**config.mk**
```make
export PLATFORM = asap7
export DESIGN_NAME = fifo_rd_stream
export DESIGN_NICKNAME = d
export VERILOG_FILES = /design/src/rtl/fifo_rd_stream_pkg.sv /design/src/rtl/fifo_rd_skid_buf.sv /design/src/rtl/fifo_rd_stream.sv
export SDC_FILE = /design/constraint.sdc
export NUM_CORES = 1
export LEC_CHECK = 0
export BUFFER_PORTS_ARGS = -buffer_cell BUFx2_ASAP7_75t_R
export CORE_UTILIZATION = 60
export CORNER = WC
export DETAILED_ROUTE_END_ITERATION = 8
export PLACE_DENSITY_LB_ADDON = 0.25
export SLEW_MARGIN = 20
export SYNTH_ARGS = -nofsm -noshare
export SYNTH_HDL_FRONTEND = slang
export SYNTH_SLANG_ARGS = --single-unit
```
**constraint.sdc**
```tcl
# times in ps, capacitances in fF
create_clock -name rd_clk -period 780 [get_ports rd_clk]
set_input_delay 39 -clock rd_clk [delete_from_list [all_inputs] [get_ports rd_clk]]
set_output_delay 39 -clock rd_clk [all_outputs]
set_load 0.5 [all_outputs]
```
**src/rtl/fifo_rd_stream_pkg.sv**
```systemverilog
// Shared definitions for the FIFO read-side stream engine.
// Holds the FSM state encoding and the ceiling-log2 helper used to size counters and pointers.
package fifo_rd_stream_pkg;

    typedef enum logic [1:0] {
        S_IDLE  = 2'd0,
        S_RUN   = 2'd1,
        S_DRAIN = 2'd2
    } state_t;

    function automatic int clog2(input int value);
        int result;
        int remaining;
        result    = 0;
        remaining = value - 1;
        while (remaining > 0) begin
            result++;
            remaining = remaining >> 1;
        end
        return result;
    endfunction

endpackage

```
**src/rtl/fifo_rd_skid_buf.sv**
```systemverilog
// In-order circular buffer that absorbs words returning from the FIFO read pipe.
// DEPTH need not be a power of two; pointers wrap explicitly at DEPTH-1.
module fifo_rd_skid_buf
    import fifo_rd_stream_pkg::*;
#(
    parameter int DATA_WIDTH = 32,
    parameter int DEPTH      = 2,
    localparam int PW        = (clog2(DEPTH) < 1) ? 1 : clog2(DEPTH),
    localparam int OW        = clog2(DEPTH + 1)
) (
    input  logic                  clk,
    input  logic                  rst,
    input  logic                  i_push,
    input  logic [DATA_WIDTH-1:0] i_push_data,
    input  logic                  i_pop,
    output logic [DATA_WIDTH-1:0] o_data,
    output logic [OW-1:0]         o_occ,
    output logic                  o_full,
    output logic                  o_empty
);

    logic [DATA_WIDTH-1:0] r_mem [DEPTH];
    logic [PW-1:0]         r_wrPtr;
    logic [PW-1:0]         r_rdPtr;
    logic [OW-1:0]         r_occ;
    logic                  w_popOk;
    logic                  w_pushOk;

    function automatic logic [PW-1:0] nextPtr(input logic [PW-1:0] ptr);
        return (ptr == PW'(DEPTH - 1)) ? '0 : ptr + PW'(1);
    endfunction

    assign o_empty  = (r_occ == '0);
    assign o_full   = (r_occ == OW'(DEPTH));
    assign o_occ    = r_occ;
    assign o_data   = r_mem[r_rdPtr];
    assign w_popOk  = i_pop & ~o_empty;
    assign w_pushOk = i_push & (~o_full | w_popOk);

    always_ff @(posedge clk or posedge rst) begin
        if (rst) begin
            r_wrPtr <= '0;
            r_rdPtr <= '0;
            r_occ   <= '0;
            for (int i = 0; i < DEPTH; i++) begin
                r_mem[i] <= '0;
            end
        end else begin
            if (w_pushOk) begin
                r_mem[r_wrPtr] <= i_push_data;
                r_wrPtr        <= nextPtr(r_wrPtr);
            end
            if (w_popOk) begin
                r_rdPtr <= nextPtr(r_rdPtr);
            end
            case ({w_pushOk, w_popOk})
                2'b10:   r_occ <= r_occ + OW'(1);
                2'b01:   r_occ <= r_occ - OW'(1);
                default: r_occ <= r_occ;
            endcase
        end
    end

    // The upstream credit check keeps inflight+occ below DEPTH, so this never fires in a correct system.
    a_noPushWhenFull: assert property (@(posedge clk) disable iff (rst) !(i_push && o_full));

endmodule

```
**src/rtl/fifo_rd_stream.sv**
```systemverilog
// Read-side engine for the async FIFO: issues credit-limited reads, tracks the read latency,
// and presents returned words downstream as a valid/ready stream.
module fifo_rd_stream
    import fifo_rd_stream_pkg::*;
#(
    parameter int DATA_WIDTH = 32,
    parameter int RD_LATENCY = 1,
    parameter int BUF_DEPTH  = 2,
    parameter int CNT_WIDTH  = 16
) (
    input  logic                  rd_clk,
    input  logic                  rst_glb,
    input  logic                  en,
    output logic                  fifo_rd_en,
    input  logic [DATA_WIDTH-1:0] fifo_rd_data,
    input  logic                  fifo_empty,
    output logic                  m_valid,
    output logic [DATA_WIDTH-1:0] m_data,
    input  logic                  m_ready,
    output logic                  busy,
    output logic [CNT_WIDTH-1:0]  word_cnt
);

    localparam int OW = clog2(BUF_DEPTH + 1);
    localparam int SW = OW + 1;

    state_t                r_state;
    logic                  r_busy;
    logic [RD_LATENCY-1:0] r_pipe;
    logic [OW-1:0]         r_inflight;
    logic [CNT_WIDTH-1:0]  r_wordCnt;

    logic [OW-1:0]         w_occ;
    logic                  w_bufFull;
    logic                  w_bufEmpty;
    logic [DATA_WIDTH-1:0] w_bufData;
    logic [SW-1:0]         w_credits;
    logic                  w_issue;
    logic                  w_land;
    logic                  w_pop;
    logic                  w_pending;

    assign w_credits  = {1'b0, r_inflight} + {1'b0, w_occ};
    assign w_issue    = (r_state == S_RUN) & ~fifo_empty & (w_credits < SW'(BUF_DEPTH)) & ~rst_glb;
    assign w_land     = r_pipe[RD_LATENCY-1];
    assign w_pop      = m_valid & m_ready;
    // A read issued this cycle is not yet counted, but must keep the FSM out of IDLE.
    assign w_pending  = (w_credits != '0) | w_issue;

    assign fifo_rd_en = w_issue;
    assign m_valid    = ~w_bufEmpty;
    assign m_data     = w_bufData;
    assign busy       = r_busy;
    assign word_cnt   = r_wordCnt;

    fifo_rd_skid_buf #(
        .DATA_WIDTH (DATA_WIDTH),
        .DEPTH      (BUF_DEPTH)
    ) u_skidBuf (
        .clk         (rd_clk),
        .rst         (rst_glb),
        .i_push      (w_land),
        .i_push_data (fifo_rd_data),
        .i_pop       (w_pop),
        .o_data      (w_bufData),
        .o_occ       (w_occ),
        .o_full      (w_bufFull),
        .o_empty     (w_bufEmpty)
    );

    always_ff @(posedge rd_clk or posedge rst_glb) begin
        if (rst_glb) begin
            r_pipe     <= '0;
            r_inflight <= '0;
            r_wordCnt  <= '0;
        end else begin
            r_pipe     <= RD_LATENCY'({r_pipe, w_issue});
            r_inflight <= r_inflight + OW'(w_issue) - OW'(w_land);
            if (w_pop) begin
                r_wordCnt <= r_wordCnt + CNT_WIDTH'(1);
            end
        end
    end

    always_ff @(posedge rd_clk or posedge rst_glb) begin
        if (rst_glb) begin
            r_state <= S_IDLE;
            r_busy  <= 1'b0;
        end else begin
            case (r_state)
                S_IDLE: begin
                    if (en) begin
                        r_state <= S_RUN;
                        r_busy  <= 1'b1;
                    end
                end
                S_RUN: begin
                    if (!en) begin
                        r_state <= w_pending ? S_DRAIN : S_IDLE;
                        r_busy  <= w_pending;
                    end
                end
                S_DRAIN: begin
                    if (en) begin
                        r_state <= S_RUN;
                        r_busy  <= 1'b1;
                    end else if (!w_pending) begin
                        r_state <= S_IDLE;
                        r_busy  <= 1'b0;
                    end
                end
                default: begin
                    r_state <= S_IDLE;
                    r_busy  <= 1'b0;
                end
            endcase
        end
    end

endmodule
```
Word-level counts from Yosys, hierarchy flattened
Cells that the tools add are included.
{ "op_classes": {"n_addsub": 8, "magnitude_cmp": 4, "eq_ne": 8, "muxes": 20, "n_bitwise": 14, "n_reduce_logical": 6} }
{ "op_table": {"columns": ["cell", "n"], "rows": [
  ["$mux 32", 4],
  ["$bwmux 64", 1],
  ["$demux 32 s1", 1],
  ["$add 16x1->16 const B", 1],
  ["$mux 2", 5],
  ["$and 1x1->1", 6],
  ["$eq 2x2->1 const B", 3],
  ["$mux 1", 6],
  ["$pmux 2 s3", 1],
  ["$eq 2x1->1 const B", 2],
  ["$ge 2x2->1 const B", 2],
  ["$logic_not 2->1", 2],
  ["$ne 2x2->1 const B", 2],
  ["$not 1->1", 4],
  ["$not 1->2", 2],
  ["$pmux 2 s2", 1],
  ["$add 2x2->3", 1],
  ["$lt 3x2->1 const B", 1],
  ["$ne 3x3->1 const B", 1],
  ["$pmux 1 s3", 1],
  ["$reduce_and 3->1", 1],
  ["$reduce_bool 3->1", 1],
  ["$add 1x1->1 const B", 2],
  ["$add 2x1->2", 1],
  ["7 further kinds", 8]
]} }
{ "word_totals": {"ff_bits": 90, "wordCells": 70} }

Logic depth before layout (Yosys ltp)
Gate-level depths: netlist (run 1).
{ "depth": {"ltp_word": 8, "mapped_depth": 6, "mapped_depth_nobuf": 5} }

Modules after synthesis
A second synthesis (run 1) with hierarchy kept.
{ "hier_totals": {"cells_unflattened": 455, "hier_area_um2": 66.806} }
{ "by_module_without_submodules": {"columns": ["mod", "instances", "cells_each", "area_each_um2"], "rows": [
  ["fifo_rd_skid_buf", 1, 344, 50.155],
  ["fifo_rd_stream", 1, 111, 16.650]
]} }

Worst setup path before layout (run 1)
Ideal clock, no wire load.
{ "synth_path": {"kind": "register to register", "startpoint": "register u_skidBuf.r_occ[0], in the netlist u_skidBuf.o_occ[0]", "endpoint": "register r_wordCnt[15], in the netlist word_cnt[15]", "setup_time_ps": 37.2, "arrival_time_ps": 429.0, "required_ps": 742.8, "slack_ps": 313.7, "stages_incl_launch_ff": 6, "n_path_buf": 0, "period_less_slack_ps": 466.3, "cell_sequence": "DFFASRHQNx1 -> AND2x4 -> OR5x1 -> OR3x1 -> OR5x1 -> XNOR2x1"} }
{ "synth_via": {"elab_chain_len": 3} }
{ "synth_lines": {"columns": ["item", "line", "text"], "rows": [
  ["start, declared", "fifo_rd_skid_buf.sv:25", "logic [OW-1:0] r_occ;"],
  ["start signal, assigned", "fifo_rd_skid_buf.sv:57", "2'b10: r_occ <= r_occ + OW'(1);"],
  ["start signal, assigned", "fifo_rd_skid_buf.sv:58", "2'b01: r_occ <= r_occ - OW'(1);"],
  ["start signal, assigned", "fifo_rd_skid_buf.sv:59", "default: r_occ <= r_occ;"],
  ["$logic_not 2->1", "fifo_rd_skid_buf.sv:33", "assign o_empty = (r_occ == '0);"],
  ["$not 1->1", "fifo_rd_stream.sv:51", "assign m_valid = ~w_bufEmpty;"],
  ["$and 1x1->1", "fifo_rd_stream.sv:46", "assign w_pop = m_valid & m_ready;"],
  ["end signal, assigned", "fifo_rd_stream.sv:80", "r_wordCnt <= r_wordCnt + CNT_WIDTH'(1);"],
  ["end, declared", "fifo_rd_stream.sv:31", "logic [CNT_WIDTH-1:0] r_wordCnt;"]
]} }
No other way between the ends.
A chain may end at the register's enable or synchronous reset.

Final worst setup path (run 1)
{ "layout_path": {"startpoint": "register r_pipe", "endpoint": "register u_skidBuf.r_mem[16] (netlist bit)"} }
{ "layout_via": {"elab_chain_len": 1} }
{ "layout_lines": {"columns": ["item", "line", "text"], "rows": [
  ["start, declared", "fifo_rd_stream.sv:29", "logic [RD_LATENCY-1:0] r_pipe;"],
  ["start signal, assigned", "fifo_rd_stream.sv:77", "r_pipe <= RD_LATENCY'({r_pipe, w_issue});"],
  ["$and 1x1->1", "fifo_rd_skid_buf.sv:38", "assign w_pushOk = i_push & (~o_full | w_popOk);"],
  ["end signal, assigned by index", "fifo_rd_skid_buf.sv:50", "r_mem[r_wrPtr] <= i_push_data;"],
  ["end, declared", "fifo_rd_skid_buf.sv:22", "logic [DATA_WIDTH-1:0] r_mem [DEPTH];"]
]} }
No other way between the ends.

==> results.toml, run 1 <==
[sta]
final.hold.worst_slack_ps = 8.62
grt_setup_unrepaired = "no"
slew_headroom_pct = 30.6
max_clock_freq_mhz = 1680
report.final.slew_viol_count = 0
final-hold-violation-count = 0
clock_skew_ps = 9.37
layout_worst_path_cycle_share_pct = 76.3
worst_pin_slew_ps = 222
total_negative_slack_for_setup_checks_ps = 0
min_cycle_time_layout_ps = 595
report.final.setup_viol = 0

[clock_tree]
clock-root-buffer = "BUFx2"
cts_post_setup_buffers_inserted = 0
clk_latency_ps = 99
num_cts_buffers = 9
tritoncts = "done"
cts_num_sinks = 90
cts_htree_levels = 3
cts.reportedPaths.clkPinSlew_ps = 58
max-clock-path-buffers = 2
post_cts.resized_instances = 0

[place]
buffer_ports.inserted = 87
gp_congestion = 0.544
post-dp-hpwl_um = 813

[min_path]
hold_class = "primary input to async pin"

[die]
starting_density_of_the_core_pct = 61.0
die_y_um = 12.4
row_count = 38
core_region_area_um2 = 106
die_w_um = 12.4
floorplan.io_pins = 88
design.die.area_um2 = 154

[yosys]
syn_area_um2 = 64.9
yosysUniqueCellTypes = 25
synthCells = 434
synthesis.area_per_instance_um2 = 0.150
synth-warning-count = 1
sequential_to_total_area_share_from_yosys_stat_pct = 52.6
synth-seq-cells = 90

[power]
power.ir.vdd_worst_v = 0.00288
power.density_cell_area_mw_per_mm2 = 6110
leak_pwr_nw = 737
p_total_mw = 0.506

[drt]
detailedRoute.firstIterationViolations = 139
first_pass_iters = 3
m3_length_um = 637
vias_per_cell = 6.23
routedLengthm2_um = 398
routed-wl-m4_um = 137
drtAntennaViolNets = 0
remaining_drc_errors = 0
drt_wl_total_mm = 1.22
vias = 4677
drt-wirelength-per-cell_um = 1.63

[final_layout]
n_fill_cell = 540
nNetsFinal = 708
area_delta_synth_final_pct = 27.8
post_route_cells_drive_above_1_share_pct = 45.3
mostFrequentLayoutCells = "169 x BUFx2, 98 x OA21x2, 90 x DFFASRHQNx1, 90 x TIEHIx1, 67 x NAND2x1"
register_area_um2 = 34.1
mostFrequentLayoutCell = "BUFx2"
multi_input_area_um2 = 26.2
antenna_cells = 0

[critical_path]
cp_slowest_stage_delay_ps = 136
crit_arrival_ps = 666
cp_num_buf_inv = 2
critPathSlowestCell = "NAND2x1"
critPathRequiredTime_ps = 852
worstPathMaxFanout = 35
worst_setup_end_kind = "flop"
worstSetupPathType = "flop to flop"
worst_setup_path_start_kind = "flop"
crit_family = "compound AO/OA/AOI/OAI gates"
ordered_cell_list_for_the_critical_path = "INVx1 -> OA31x2 -> NAND2x1 -> BUFx3 -> OA21x2"

[run]
maxCapViolations = 0

[run_status]
outcome = "finished, final reports clean"

[grt]
gr-total-overflow = 0
largest_net_degree_at_the_start_of_global_routing = 60
vias_in_the_first_global_route = 4547
grt_pass1_wl_mm = 2.02
grt.total_usage_pct = 10.0
[final timing paths]
path | from | end | slack [ps] | cells after the start
worst max-delay path | r_pipe | u_skidBuf.r_mem[16] | 185 | 5
worst min-delay path | rst_glb | r_state[0] | 9 | 3
worst max register to register | r_pipe | u_skidBuf.r_mem[16] | 185 | 5
worst min register to register | busy | busy | 97 | 1
max in group asynchronous | rst_glb | u_skidBuf.r_mem[9] | 552 | 4
min in group rd_clk | en | busy | 12 | 4
[through the flow]
step           util [%]  std cells  setup slack [ps]  cell area, um^2
2_1_floorplan         -        523               314             68.8
3_3_place_gp       71.4        667               215             76.0
3_5_place_dp       71.4        667               207             76.0
4_1_cts            77.6        749               195             82.6
5_1_grt            77.9        751               166             82.9
6_report           77.9        751               185             82.9
[cells in the mapped netlist]
master       number  area, um^2
BUFx2            24        1.75
OAI21x1           2       0.233
AOI22x1           1       0.146
XNOR2x2          17        2.73
AND2x2            5       0.437
OR5x1             2       0.233
DFFASRHQNx1      90        34.1
OR3x1             6       0.525
INVx1            60        2.62
OA31x2            1       0.219
AND2x4            1       0.146
XNOR2x1           2       0.350
NOR2x1            5       0.437
AND5x1            1       0.117
AO21x1           34        2.97
AOI211x1          2       0.350
OA211x2           1       0.117
OR4x1             6       0.612
OA21x2           98        10.0
BUFx4f            1       0.117
TIEHIx1           1      0.0437
NAND2x1          67        5.86
OR2x2             2       0.175
AND3x1            3       0.262
XOR2x2            2       0.321
[cells by family (layout without fill, tap and decap cells)]
group	Yosys count	after routing	share of synthesized area, %
xor gates and xnor gates	21	21	5.23
buffers and inverters	85	237	6.92
and+or+nand+nor	98	98	13.6
DFF	90	90	52.6
AOI/OAI and AO/OA	139	139	21.6
other	1	90	0.0674
[power by group]
| group | internal, mW | leakage [nW] | switching, mW | total (mW) |
|---|---|---|---|---|
| Sequential | 0.176 | 234 | 0.0330 | 0.209 |
| Clock | 0.0294 | 28.8 | 0.0332 | 0.0627 |
| Combinational | 0.142 | 474 | 0.0927 | 0.235 |
[layer usage]
layer,global-route usage [%],vias up,part of all wire (%)
M1,-,1772,-
M4,3.29,60,11
M3,20.9,296,52
M2,21.7,2549,33
M7,0,-,0
M5,3.48,0,3.9
M6,0,0,0
[final cells by class]
class | count | share of cell area, %
timing repair buffer | 162 | 14.5
tie | 90 | 4.75
clock buffer | 15 | 2.04
multi-input combinational | 258 | 31.7
inverter | 60 | 3.24
tap | 76 | 2.67
sequential | 90 | 41.1
[timing repair]
item                                    in CTS  in global routing
endpoints found under the setup margin       0                  0
hold buffers                                67                  0
endpoints found under the hold margin      125                  0
[state kept, by name, summed over array words and instances (netlist names)]
name               cells
u_skidBuf.r_mem       64
word_cnt              16
r_inflight             2
r_state                2
u_skidBuf.o_occ        2
busy                   1
r_pipe                 1
u_skidBuf.r_rdPtr      1
u_skidBuf.r_wrPtr      1
[tightest hold or removal path, stage by stage]
cell   delay [ps]
BUFx2          23
BUFx2          32
INVx4          74
No activity file was read; power rests on OpenSTA's default activity.
==> run 2, diff against run 1 <==
--- a/config.mk
+++ b/config.mk
@@ -6,7 +6,7 @@
 export NUM_CORES = 1
 export LEC_CHECK = 0
 export BUFFER_PORTS_ARGS = -buffer_cell BUFx2_ASAP7_75t_R
-export CORE_UTILIZATION = 60
+export CORE_UTILIZATION = 51
 export CORNER = WC
 export DETAILED_ROUTE_END_ITERATION = 8
 export PLACE_DENSITY_LB_ADDON = 0.25
==> constraint.sdc (replaced) <==
# times in ps, capacitances in fF
create_clock -name rd_clk -period 500 [get_ports rd_clk]
set_input_delay 25 -clock rd_clk [delete_from_list [all_inputs] [get_ports rd_clk]]
set_output_delay 25 -clock rd_clk [all_outputs]
set_load 0.5 [all_outputs]
==> run 2 against run 1 <==
  * Total power is 54% higher
  * Worst setup slack worse by 140 ps
  * First-iteration DRC count down 16%
  * Clock-buffer cell count decreased by 2
  * Clock skew decreased by 3.2 ps
  * Critical path depth did not move
  * Clock power rose by 41%
  * Combinational power is 58% higher
  * Register-to-register slack lost 140 ps
  * Critical path type unchanged
  * Highest routed layer unchanged
==> results.toml, run 2 (synthesis gave the netlist of run 1 again) <==
[drt]
drt_wl_total_mm = 1.22
drt-wirelength-per-cell_um = 1.60
vias = 4598
first_pass_iters = 4
remaining_drc_errors = 0
drtAntennaViolNets = 0
vias_per_cell = 6.06
detailedRoute.firstIterationViolations = 117

[critical_path]
worst_setup_end_kind = "flop"
r2r_setup_slack_ps = 43
critical_path_depth = 5
r2r_start = "u_skidBuf.o_occ[1]"
worstSetupEndpoint = "word_cnt[15]"
critPathSlowestCell = "DFFASRHQNx1"
worst_setup_path_start_kind = "flop"
crit_arrival_ps = 522
cp_slowest_stage_delay_ps = 102
cp_num_buf_inv = 0
crit_family = "simple AND/OR/NAND/NOR gates"
worstPathMaxFanout = 6
critical_path.reg2reg.endpoint = "word_cnt[15]"
critical_path.most_common_cell = "OR5x1"
ordered_cell_list_for_the_critical_path = "AND2x4 -> OR5x1 -> OR3x1 -> OR5x1 -> XNOR2x1"
rr_worst_depth = 5
worstSetupPathType = "flop to flop"
worst_setup_path_startpoint = "u_skidBuf.o_occ[1]"
critPathRequiredTime_ps = 565

[die]
die_w_um = 13.3
design.die.area_um2 = 176
starting_density_of_the_core_pct = 52.2
die_y_um = 13.3
row_count = 41
core_region_area_um2 = 124
floorplan.io_pins = 88

[final_layout]
mostFrequentLayoutCell = "BUFx2"
mostFrequentLayoutCells = "164 x BUFx2, 98 x OA21x2, 90 x DFFASRHQNx1, 90 x TIEHIx1, 67 x NAND2x1"
stdcell_count = 759
largest_reg_flops = 64
n_fill_cell = 638
area_delta_synth_final_pct = 28.0
top_register = "u_skidBuf.r_mem"
antenna_cells = 0
post_route_cells_drive_above_1_share_pct = 45.5
nNetsFinal = 712

[power]
power.density_cell_area_mw_per_mm2 = 9390
power.ir.vdd_worst_v = 0.00553
leak_pwr_nw = 735

[grt]
largest_net_degree_at_the_start_of_global_routing = 58
vias_in_the_first_global_route = 4598
grt_pass1_wl_mm = 2.06
grt.m2_usage_pct = 18.8
m3_usage_pct = 18.1
busiest_layer = "M2"
gr-total-overflow = 0
grt.total_usage_pct = 8.88
grt_use_m4_pct = 2.86

[sta]
grt_setup_unrepaired = "no"
total_negative_slack_for_setup_checks_ps = 0
layout_worst_path_cycle_share_pct = 91.4
final-hold-violation-count = 0
worst_pin_slew_ps = 199
min_cycle_time_layout_ps = 457
report.final.slew_viol_count = 0
report.final.setup_viol = 0
slew_headroom_pct = 37.9
clock_skew_ps = 6.21
max_clock_freq_mhz = 2190

[clock_tree]
tritoncts = "done"
num_cts_buffers = 9
max-clock-path-buffers = 2
cts_num_sinks = 90
clk_latency_ps = 94
clock-root-buffer = "BUFx4"
post_cts.resized_instances = 0
cts_htree_levels = 3
cts.reportedPaths.clkPinSlew_ps = 35

[place]
cell_count_after_placement = 679
gp_congestion = 0.524
buffer_ports.inserted = 87
post-dp-hpwl_um = 826

[run_status]
outcome = "finished, final reports clean"

[run]
maxCapViolations = 0

[min_path]
hold_class = "primary input to async pin"
==> run 2: cell types whose count changed in the layout (fill, tap and decap cells not counted), sizes merged <==
cell  change
BUF       +2
==> run 2: routing by layer <==
metal | share of wire, % | wire length (um)
M2 | 36 | 435
M3 | 50 | 605
M4 | 9.5 | 115
M5 | 4.9 | 59
M6 | 0 | 0
M7 | 0 | 0
==> run 2: worst min path at each step <==
stage | slack [ps] | cells past startpoint | endpoint
after global placement | 67 | 2 | u_skidBuf.r_mem[23]
after CTS | 4 | 4 | busy
after floorplan | 35 | 2 | r_state[0]
final | 6 | 3 | u_skidBuf.r_mem[62]
after detailed placement | 68 | 2 | u_skidBuf.r_mem[55]
after global routing | 0.6 | 3 | r_state[1]
==> run 2: per-stage QoR <==
stage | total power [mW] | worst slack (ps) | utilization, % | instance area, um^2 | hold slack (ps)
finish | 0.780 | 42.9 | 66.8 | 83.1 | 6.45
global route | 0.814 | 31.6 | 66.8 | 83.1 | 0.580
CTS | 0.785 | 42.4 | 66.8 | 83.1 | 3.82
detailed placement | 0.691 | 48.5 | 61.7 | 76.8 | 67.7
global placement | 0.685 | 52.9 | 61.7 | 76.8 | 67.1
floorplan | 0.604 | 33.7 | - | 68.8 | 34.7
==> run 2: cell type report <==
cell class | instances | area (um^2) | share of cell area, %
clock buffers | 13 | 1.41 | 1.70
multi-input cells | 258 | 26.2 | 31.6
tie cells | 90 | 3.94 | 4.74
well taps | 82 | 2.39 | 2.88
repair buffers | 166 | 12.3 | 14.8
flip-flops and latches | 90 | 34.1 | 41.1
inverters | 60 | 2.68 | 3.23
==> run 2: power by group <==
group          leakage (nW)  internal, mW  switching, mW  total, mW
clock                  23.3        0.0389         0.0495     0.0884
combinational           477         0.222          0.148      0.371
sequential              234         0.275         0.0453      0.320
total                   735         0.536          0.243      0.780
==> run 2: repair_timing <==
item | CTS | global route
hold buffers | 67 | 0
hold endpoints to repair | 123 | 0
setup buffers | 0 | 0
endpoints found under the setup margin | 0 | 0
==> run 2: worst min-delay path, stage by stage <==
cell	delay (ps)
BUFx2	23
BUFx2	32
INVx4	74
